**src/rtl/dp_cu_param.sv**
```systemverilog
// dp_cu_param: parametrised go/done arithmetic unit (add, sub, and, shift-add mul)
// with a small control FSM whose state code is exported for a 7-segment display.
module dp_cu_param #(
    parameter int WIDTH = 4
) (
    input  logic               clk,
    input  logic               rst,
    input  logic               go,
    input  logic [1:0]         op,
    input  logic [WIDTH-1:0]   in1,
    input  logic [WIDTH-1:0]   in2,
    output logic [2:0]         cs,
    output logic               busy,
    output logic               done,
    output logic               neg,
    output logic [2*WIDTH-1:0] out
);

    // Iteration counter only ever needs to reach WIDTH-1.
    localparam int CW = $clog2(WIDTH + 1);
    localparam logic [CW-1:0] LAST_CNT = CW'(WIDTH - 1);

    localparam logic [1:0] OP_ADD = 2'b00;
    localparam logic [1:0] OP_SUB = 2'b01;
    localparam logic [1:0] OP_AND = 2'b10;
    localparam logic [1:0] OP_MUL = 2'b11;

    typedef enum logic [2:0] {
        ST_IDLE = 3'd0,
        ST_LOAD = 3'd1,
        ST_EXEC = 3'd2,
        ST_MUL  = 3'd3,
        ST_DONE = 3'd4
    } state_t;

    state_t             state_q, state_d;
    logic [WIDTH-1:0]   a_q, a_d;
    logic [WIDTH-1:0]   b_q, b_d;
    logic [1:0]         opr_q, opr_d;
    logic [2*WIDTH-1:0] acc_q, acc_d;
    logic [CW-1:0]      cnt_q, cnt_d;
    logic [2*WIDTH-1:0] out_q, out_d;
    logic               neg_q, neg_d;

    logic [2*WIDTH-1:0] a_ext;
    logic [2*WIDTH-1:0] b_ext;
    logic [2*WIDTH-1:0] mul_acc;

    // Zero-extended operands and the accumulator value after one shift-add step.
    always_comb begin
        a_ext   = {{WIDTH{1'b0}}, a_q};
        b_ext   = {{WIDTH{1'b0}}, b_q};
        mul_acc = acc_q;
        if (b_q[0]) begin
            mul_acc = acc_q + (a_ext << cnt_q);
        end
    end

    // Next-state and datapath control; the result register only moves on entry to DONE.
    always_comb begin
        state_d = state_q;
        a_d     = a_q;
        b_d     = b_q;
        opr_d   = opr_q;
        acc_d   = acc_q;
        cnt_d   = cnt_q;
        out_d   = out_q;
        neg_d   = neg_q;

        case (state_q)
            ST_IDLE: begin
                if (go) begin
                    state_d = ST_LOAD;
                end
            end

            ST_LOAD: begin
                a_d     = in1;
                b_d     = in2;
                opr_d   = op;
                acc_d   = '0;
                cnt_d   = '0;
                state_d = (op == OP_MUL) ? ST_MUL : ST_EXEC;
            end

            ST_EXEC: begin
                neg_d = 1'b0;
                case (opr_q)
                    OP_ADD: out_d = a_ext + b_ext;
                    OP_SUB: begin
                        out_d = {{WIDTH{1'b0}}, a_q - b_q};
                        neg_d = (a_q < b_q);
                    end
                    OP_AND: out_d = {{WIDTH{1'b0}}, a_q & b_q};
                    default: out_d = '0;
                endcase
                state_d = ST_DONE;
            end

            ST_MUL: begin
                acc_d = mul_acc;
                b_d   = b_q >> 1;
                cnt_d = cnt_q + CW'(1);
                if (cnt_q == LAST_CNT) begin
                    out_d   = mul_acc;
                    neg_d   = 1'b0;
                    state_d = ST_DONE;
                end
            end

            ST_DONE: begin
                if (!go) begin
                    state_d = ST_IDLE;
                end
            end

            default: begin
                state_d = ST_IDLE;
            end
        endcase
    end

    // State and datapath registers with asynchronous clear.
    always_ff @(posedge clk or posedge rst) begin
        if (rst) begin
            state_q <= ST_IDLE;
            a_q     <= '0;
            b_q     <= '0;
            opr_q   <= '0;
            acc_q   <= '0;
            cnt_q   <= '0;
            out_q   <= '0;
            neg_q   <= 1'b0;
        end else begin
            state_q <= state_d;
            a_q     <= a_d;
            b_q     <= b_d;
            opr_q   <= opr_d;
            acc_q   <= acc_d;
            cnt_q   <= cnt_d;
            out_q   <= out_d;
            neg_q   <= neg_d;
        end
    end

    // Status outputs are decoded straight from the state register.
    always_comb begin
        cs   = state_q;
        busy = (state_q == ST_LOAD) || (state_q == ST_EXEC) || (state_q == ST_MUL);
        done = (state_q == ST_DONE);
        neg  = neg_q;
        out  = out_q;
    end

    // Keep the otherwise-unused upper bits of b_ext visible to tools as intentional.
    logic unused_b_ext;
    always_comb begin
        unused_b_ext = ^b_ext;
    end

endmodule

```
**config.mk**
```make
export PLATFORM = asap7
export DESIGN_NAME = dp_cu_param
export DESIGN_NICKNAME = d
export VERILOG_FILES = /design/src/rtl/dp_cu_param.sv
export SDC_FILE = /design/constraint.sdc
export NUM_CORES = 1
export LEC_CHECK = 0
export ABC_CLOCK_PERIOD_IN_PS = 450
export BUFFER_PORTS_ARGS = -buffer_cell BUFx4_ASAP7_75t_R
export CAP_MARGIN = 20
export CORE_MARGIN = 2
export CORE_UTILIZATION = 50
export CORNER = BC
export CTS_BUF_LIST = BUFx8_ASAP7_75t_R
export DETAILED_ROUTE_END_ITERATION = 10
export PLACE_DENSITY_LB_ADDON = 0.08
export SYNTH_ARGS = -nofsm -noshare
export SYNTH_HDL_FRONTEND = slang
export SYNTH_SLANG_ARGS = --single-unit
```
**constraint.sdc**
```tcl
# times in ps, capacitances in fF
create_clock -name clk -period 450 [get_ports clk]
set_input_delay 22.5 -clock clk [delete_from_list [all_inputs] [get_ports clk]]
set_output_delay 22.5 -clock clk [all_outputs]
set_load 1 [all_outputs]
```
==> summary.md, run 1 <==
Wires add up to 708 um. The largest fanout on the critical path works out to 13. The layout has 430 filler cells. The total of flip-flops plus latches after synthesis was 33.

The flow ran to the end, and the final reports show no timing, DRC or antenna violations. The count of input and output buffers was 26. The run gives 40.5 um^2 as the area after detailed placement. The maximum vdd drop was 4120 uV; the number of cells on the critical path was 11. The tools report the number of hold buffers added after CTS as 0.

For this run, design rule violations remaining after detail routing come to 0. The detailed placement HPWL was 554 um; the top-level port count was 27. Before antenna repair, the detailed router went through 3 iterations. The total track usage was 5.77%; the final worst-path setup slack was 97.4 ps.

The count of final max-slew check failures came out at 0. The timing-limited maximum frequency came out at 2.84 GHz. The number of warnings issued by yosys came out at 1. The critical path buffer and inverter count was 1.

Relative to the synthesized area, the layout overhead comes to 16.0%. The worst register-to-register path ends at acc_q[5]. The run gives 0 as the global-route congestion overflow total. The routed wirelength normalized by instance count is 1.84 um. Average footprint of a synthesized cell: 0.132 um^2.

Setup repair after global routing left no endpoint under its margin. Post-CTS timing repair inserted 0 buffers for setup. In the layout the commonest cells are DFFASRHQNx1_ASAP7_75t_R (33), TIEHIx1_ASAP7_75t_R (33), INVx1_ASAP7_75t_R (32).

The netlist uses 34 different library cells. Tracing the worst setup path back leads to its startpoint at cnt_q[2]. Summing all non-filler instances in the final layout gives an area of 41.7 um^2. The logs give 2330 for the via count of the first global-routing pass and 273 for the post-synthesis instance total.

The worst hold path belongs to the class in -> reg. No sink is reached through more buffers than the 2 on the longest clock path. At the worst endpoint, the required time is 471 ps. The logs give 0 for the final hold violation count and 20.6 um^2 for the area of the multi-input gates. The H-tree was split into 2 levels. The die is 12.5 um tall. The sequential cell area fraction in the yosys report was 34.8%; the headroom to the max-slew limit was 36.3%. The analysis attributes to cell leakage a power of 22.3 nW. Summing all flip-flop and latch instances after layout gives 12.5 um^2.

For the worst flop-to-flop path, the logic depth is 11. The first routing iteration left 71 violations. The slowest stage of the critical path belongs to the cell DFFASRHQNx1_ASAP7_75t_R. The stage delay of the slowest cell on the critical path is 72 ps, and the number of antenna repair diodes is 0.

The setup path with the least slack is of type reg -> reg. Setup total negative slack on the finished layout was measured at 0 ps. The number of placed instances, taps included, is 376.

The critical hold path startpoint was op[1]. At the end of the flow, the number of nets in the layout was 342. Following the worst setup path forward leads to its endpoint at acc_q[5]. The global-route wire length before repair was 1.16 mm. The beginning of the worst register-to-register path was cnt_q[2]. For this run, the number of standard cells in the final layout without fillers is 384.

The clock period minus worst slack was 353 ps; the power density over the cells was 21700 nW/um^2. The mean number of vias per cell is 6.66. The critical path goes through INVx1 -> OR5x1 -> FAx1 -> FAx1 -> AND2x2 -> AO221x1 -> NAND2x1 -> XNOR2x2 -> NAND2x1 -> XNOR2x2 -> OAI22x1. Entering global routing, the biggest net connects 34 pins. Dominant delay contributor by cell family on the critical path: simple AND/OR/NAND/NOR gates. The worst setup path is launched from a register. The final worst hold slack came out at 6.15 ps. After layout, the worst path uses 78.4% of the clock period.

The die covers 156 um^2. The latest clock arrival within the worst-skew pair was 36 ps; the post-place setup slack was 99.6 ps. The mapped netlist covers 35.9 um^2. The number of gates resized after CTS was 0. Data arrives at the worst endpoint at 374 ps. For this block, the via count after detailed routing is 2557.

TritonCTS built the clock tree. After floorplanning, the core was divided into 30 placement rows. In this run the register-to-register setup slack is 97 ps. Cells with a size suffix above 1 make up 29.0% of the layout.

Setup violations remaining at the end of the flow were counted as 0. The clock-pin slew on the worst setup and hold paths was 12 ps; the count of max-cap constraint violations was 0. The clock sink count was 33; the core area was 68.2 um^2. In this run the remaining antenna-violating nets after routing total 0.

Initial cell density of the core: 52.6%. For the pin with the worst max-slew slack, the measured transition is 204 ps. The x dimension of the die works out to 12.5 um. In this run, CTS created clock tree buffers numbering 5. The placer's final routability congestion estimate is 0.556. The tools report the clock root buffer as BUFx8_ASAP7_75t_R.

The worst clock skew on the final layout was 2.18 ps. The worst setup path is captured at a register.
-- synthesized netlist by cell type --
| master | instances | area (um^2) |
|---|---|---|
| AO221x1_ASAP7_75t_R | 3 | 0.437 |
| FAx1_ASAP7_75t_R | 6 | 1.22 |
| OAI22x1_ASAP7_75t_R | 6 | 0.875 |
| OA211x2_ASAP7_75t_R | 12 | 1.40 |
| OA31x2_ASAP7_75t_R | 1 | 0.219 |
| BUFx4f_ASAP7_75t_R | 1 | 0.117 |
| OR3x1_ASAP7_75t_R | 9 | 0.787 |
| NOR2x1_ASAP7_75t_R | 10 | 0.875 |
| AOI22x1_ASAP7_75t_R | 2 | 0.292 |
| NAND2x1_ASAP7_75t_R | 30 | 2.62 |
| OR2x2_ASAP7_75t_R | 5 | 0.437 |
| AND2x2_ASAP7_75t_R | 13 | 1.14 |
| AND3x1_ASAP7_75t_R | 10 | 0.875 |
| OA21x2_ASAP7_75t_R | 14 | 1.43 |
| TIEHIx1_ASAP7_75t_R | 1 | 0.0437 |
| AOI21x1_ASAP7_75t_R | 6 | 0.700 |
| BUFx2_ASAP7_75t_R | 12 | 0.875 |
| INVx5_ASAP7_75t_R | 1 | 0.102 |
| XNOR2x2_ASAP7_75t_R | 9 | 1.44 |
| OR5x1_ASAP7_75t_R | 2 | 0.233 |
| XNOR2x1_ASAP7_75t_R | 1 | 0.175 |
| INVx2_ASAP7_75t_R | 2 | 0.117 |
| BUFx6f_ASAP7_75t_R | 1 | 0.146 |
| DFFASRHQNx1_ASAP7_75t_R | 33 | 12.5 |
| INVx1_ASAP7_75t_R | 31 | 1.36 |
| AOI211x1_ASAP7_75t_R | 2 | 0.350 |
| MAJx2_ASAP7_75t_R | 2 | 0.262 |
| OAI21x1_ASAP7_75t_R | 10 | 1.17 |
| AO22x1_ASAP7_75t_R | 3 | 0.394 |
| AND4x1_ASAP7_75t_R | 5 | 0.510 |
| OR4x1_ASAP7_75t_R | 3 | 0.306 |
| XOR2x2_ASAP7_75t_R | 2 | 0.321 |
| BUFx3_ASAP7_75t_R | 1 | 0.0875 |
| AO21x1_ASAP7_75t_R | 24 | 2.10 |
-- kinds of logic (layout without fill, tap and decap cells) --
family	Yosys count	after routing	share of synthesized area, %
compound gates	83	83	26.1
xor+xnor	12	12	5.40
fa+ha+maj	8	8	4.14
buf+inv	49	68	7.79
flops	33	33	34.8
other cells	1	33	0.122
simple gates	87	87	21.7
-- report_power, final --
part / internal, mW / switching (mW) / leakage, nW / total, mW
clock: 0.0618 / 0.0413 / 0.978 / 0.103
combinational: 0.299 / 0.262 / 17.7 / 0.560
sequential: 0.157 / 0.0855 / 3.64 / 0.243
-- cell type report --
cell class / count / area share (%)
Clock buffer: 6 / 2.52
Clock inverter: 2 / 0.280
Inverter: 34 / 3.78
Multi-Input combinational cell: 190 / 49.4
Sequential cell: 33 / 30.0
Tap cell: 60 / 4.20
Tie cell: 33 / 3.46
Timing Repair Buffer: 26 / 6.37
-- sequential cells by signal, summed over array words and instances (netlist names) --
name	flops
b_q	4
cs	3
out	8
cnt_q	3
a_q	4
neg	1
acc_q	8
opr_q	2
-- routing by layer --
metal,vias to the layer above,track usage [%],routed length (um)
M7,-,0,0
M6,0,0,0
M5,0,1.49,20
M4,15,2.16,65
M3,119,11.6,349
M2,1443,12.8,273
M1,980,-,-
-- through the flow --
| stage | total power, mW | utilization, % |
|---|---|---|
| finish | 0.906 | 61.1 |
| detailed placement | 0.807 | 59.4 |
| global placement | 0.804 | 59.4 |
| floorplan | 0.741 | - |
| CTS | 0.910 | 61.1 |
| global route | 0.943 | 61.1 |
-- worst min path at each step --
stage                     slack, ps  cells past startpoint       end
after floorplan                  27                      1    a_q[0]
after global placement           38                      1       neg
after detailed placement         38                      1       neg
after CTS                         5                      2    a_q[3]
after global routing              5                      2    a_q[1]
final                             6                      2  opr_q[1]
-- worst register-to-register path: cells and delay by family, from the launching register on --
kind,cells,stage delay [ps]
AO/OA/AOI/OAI,2,38
XOR/XNOR,2,56
adder cells (fa/ha/maj),2,61
buffers and inverters,1,28
flip-flops,1,72
AND/OR/NAND/NOR,4,83
Note: power is estimated with default switching activity, not from simulation.
==> run 2, diff against run 1 <==
Settings changed: ABC_AREA from default to 1, ABC_CLOCK_PERIOD_IN_PS 450 to 330.
Clock period 450 ps to 330 ps, I/O delays scaled along.
==> run 2 against run 1 <==
- final area grew 1.7%
- flip-flop and latch count is the same
- combinational power grew 41%
- area after synthesis shrank 0.33%
- clock-buffer cell count shrank 1
- first-iteration DRC count shrank 5.6%
- synthesized cell count is the same
- clock skew grew 0.19 ps
- critical endpoint is now out[2]
- largest power group unchanged
==> summary.md, run 2 <==
The flow ran to the end, and the final reports show no timing, DRC or antenna violations. The stage delay of the slowest cell on the critical path was 62 ps; the number of nets in the layout was 356. The tree is rooted in a BUFx8_ASAP7_75t_R. Setup violation total in the final timing report: 0.

For flop-to-flop paths, the worst setup slack is 55 ps. The classification of the worst setup path is reg -> reg. Across the routed clock network, the largest skew measured is 2.37 ps. The first routing iteration left 67 violations. The logs give 0 for the detailed-route DRC error count and 22.5 nW for the leakage power of the design.

The worst register-to-register path begins at cnt_q[0]. The congestion estimate from routability-driven global placement came to 0.565. The async set or reset register ratio after synthesis was 100%; the post-synthesis instance total was 273. The worst hold path belongs to the class in -> reg. For the initial cell density of the core, the log shows 52.8%. In this run the cell area of the synthesized design comes to 35.8 um^2. The final wirelength was 722 um; the maximum number of buffers from clock root to sink was 2. The fraction of final layout cells with drive strength greater than 1 was 24.6%; the via total after detailed routing was 2549.

The critical path goes through BUFx3 -> NOR2x2 -> OAI21x1 -> FAx1 -> FAx1 -> NOR2x1 -> AO21x1 -> AND2x2 -> NOR2x1 -> AOI22x1. For the global-route wire length before repair, the log shows 1.18 mm. The latest clock arrival within the worst-skew pair was 37 ps. Compared with the post-synthesis result, the final layout area differs by 18.4%.

The count of input and output buffers was 26; the routed wirelength normalized by instance count was 1.81 um. The critical path buffer and inverter count was 1. Clock tree synthesis found a total of 33 sinks. The count of final max-slew check failures came out at 0. Summed over all failing endpoints, the final setup total negative slack is 0 ps. The total track usage is 5.92%, and the core area is 67.8 um^2.

Dividing total power by cell area gives a power density of 29300 nW/um^2. Sorting the synthesized cells by area gives the leading types as DFFASRHQNx1_ASAP7_75t_R (35%), OAI21x1_ASAP7_75t_R (7.5%), NOR2x1_ASAP7_75t_R (6.8%), AO21x1_ASAP7_75t_R (5.9%), NAND2x1_ASAP7_75t_R (5.4%). Once the clock tree was built, the resizer swapped 0 gates to a different size. The detailed-router iteration count before antenna repair was 4; the top-level port count was 27.

The run gives 0 as the final hold violation count. Setup repair after global routing left no endpoint under its margin. The share of the synthesized area in the top cell type is 34.9%, and the required time reported for the critical path endpoint is 352 ps. Dividing the detail-routed via count by the number of cells gives 6.40. The number of antenna repair diodes was 0; the clock-pin slew on the worst setup and hold paths was 12 ps.

The total of flip-flops plus latches after synthesis came out at 33. Counting distinct cell types in the post-synthesis netlist gives 37. The startpoint type of the worst setup path was a register. TritonCTS built the clock tree. The via count of the first global-routing pass came out at 2373. The dominant cell by count in the synthesized netlist was INVx1_ASAP7_75t_R. The die covers 155 um^2. The largest fanout on the critical path is 11.

In this run the remaining antenna-violating nets after routing total 0. Dominant delay contributor by cell family on the critical path: adder cells. Tracing the worst setup path back leads to its startpoint at cnt_q[0]. Timing analysis after detailed placement gives a worst setup slack of 57.4 ps. Global routing consumed, on the M4 layer, 1.77% of the routing resources. The clock period minus worst slack was 275 ps; the slew at the pin closest to its max-slew limit was 208 ps. The number of buffers created by CTS is 5, and the maximum vdd drop is 5390 uV.

Of all cell types, the one taking the most synthesized area is DFFASRHQNx1_ASAP7_75t_R. Once the clock tree was built, the setup fixing pass inserted 0 buffers. The final critical path takes up 83.3% of the cycle.

The sequential cell area fraction in the yosys report came out at 34.9%. The H-tree generated during clock tree synthesis spans 2 levels. The logs give 0 for the count of max-cap constraint violations and 388 for the number of placed instances with taps included.

The tools report the largest net degree at the start of global routing as 34. The worst setup path is captured at a register. For this run, the top clock speed supported by timing is 3.64 GHz. On the critical path, the stage with the largest delay is an instance of FAx1_ASAP7_75t_R.

The library cell used most frequently in the layout, excluding fill and tap cells, is INVx1_ASAP7_75t_R. For this run, the number of standard cells in the final layout without fillers is 398. Flip-flop cell with the highest count after synthesis: DFFASRHQNx1_ASAP7_75t_R. Global routing consumed, on the M3 layer, 12.4% of the routing resources. For this run, global-route usage on M2 was measured as 13.2%. The commonest cells after synthesis are INVx1_ASAP7_75t_R (39), DFFASRHQNx1_ASAP7_75t_R (33), NOR2x1_ASAP7_75t_R (28). The headroom to the max-slew limit was 35.1%; the height of the die was 12.5 um. The x dimension of the die came out at 12.5 um.

The startpoint identified for the worst hold timing path is go. The average instance in the mapped netlist occupies 0.131 um^2. At the worst endpoint, the arrival time is 297 ps.

The busiest layer in global routing was M2. For the final worst-path setup slack, the log shows 55.0 ps. Leaving out fill and tap cells, the most frequent cells in the layout are INVx1_ASAP7_75t_R (39), DFFASRHQNx1_ASAP7_75t_R (33), TIEHIx1_ASAP7_75t_R (33). The standard-cell row count came out at 30. The HPWL after detailed placement is 587 um. Summed over all layers, the global routing overflow is 0.

The number of warnings issued by yosys is 1.
[run 2: changes by cell type after synthesis, sizes merged, moves of 7 or more]
cell / change
INV: +13
NAND2: -8
NOR2: +20
OA21: -12
OA211: -7
OAI21: +13
OR3: -9
XNOR2: -8
XOR2: +7
[run 2: final timing paths]
kind / depth (start not counted) / to
max in group asynchronous: 2 / cs[1]
min reg2reg: 1 / acc_q[7]
max reg2reg: 10 / out[2]
min in group asynchronous: 2 / out[0]
max: 10 / out[2]
min: 3 / cs[2]
[run 2: final cells by class]
cell class,instances,area (um^2)
Clock buffer,5,0.875
Sequential cell,33,12.5
Inverter,47,2.25
Clock inverter,3,0.204
Timing Repair Buffer,35,3.41
Tie cell,33,1.44
Multi-Input combinational cell,182,19.9
Tap cell,60,1.75
Fill cell,405,25.4
[run 2: layer usage]
metal / wire length [um] / up-vias / share of wire [%]
M1: - / 975 / -
M2: 276 / 1427 / 38
M3: 369 / 125 / 51
M4: 60 / 22 / 8.3
M5: 15 / 0 / 2.1
M6: 0 / 0 / 0
M7: 0 / - / 0
[run 2: cells by family (layout without fill, tap and decap cells)]
logic type | Yosys count | after routing | synth area share, %
AOI/OAI and AO/OA | 81 | 81 | 25.0
adders and majority gates | 6 | 6 | 3.42
xor gates and xnor gates | 11 | 11 | 5.01
and+or+nand+nor | 84 | 84 | 22.2
other | 1 | 33 | 0.122
DFF | 33 | 33 | 34.9
buffers and inverters | 57 | 90 | 9.24
[run 2: repair_timing]
item                       CTS  global route
hold endpoints to repair     2             0
setup endpoints to repair    0             0
hold buffers                 2             0
[run 2: where the power goes]
group	internal [mW]	switching (mW)	total, mW
sequential	0.240	0.0801	0.321
combinational	0.359	0.432	0.791
clock	0.0723	0.0587	0.131
total	0.671	0.571	1.24
[run 2: tightest hold or removal path: cells and delay by family]
| family | cells | cell delay, ps |
|---|---|---|
| and+or+nand+nor | 2 | 16 |
| buffers and inverters | 1 | 16 |
[run 2: through the flow]
| stage | cell area [um^2] | total power, mW | utilization [%] | hold slack, ps |
|---|---|---|---|---|
| after floorplan | 37.2 | 0.996 | - | 18.4 |
| final | 42.4 | 1.24 | 62.5 | 0.760 |
| after detailed placement | 41.2 | 1.12 | 60.7 | 36.1 |
| after global placement | 41.2 | 1.11 | 60.7 | 36.0 |
| after CTS | 42.4 | 1.25 | 62.5 | 0.748 |
| after global routing | 42.4 | 1.29 | 62.5 | 1.10 |
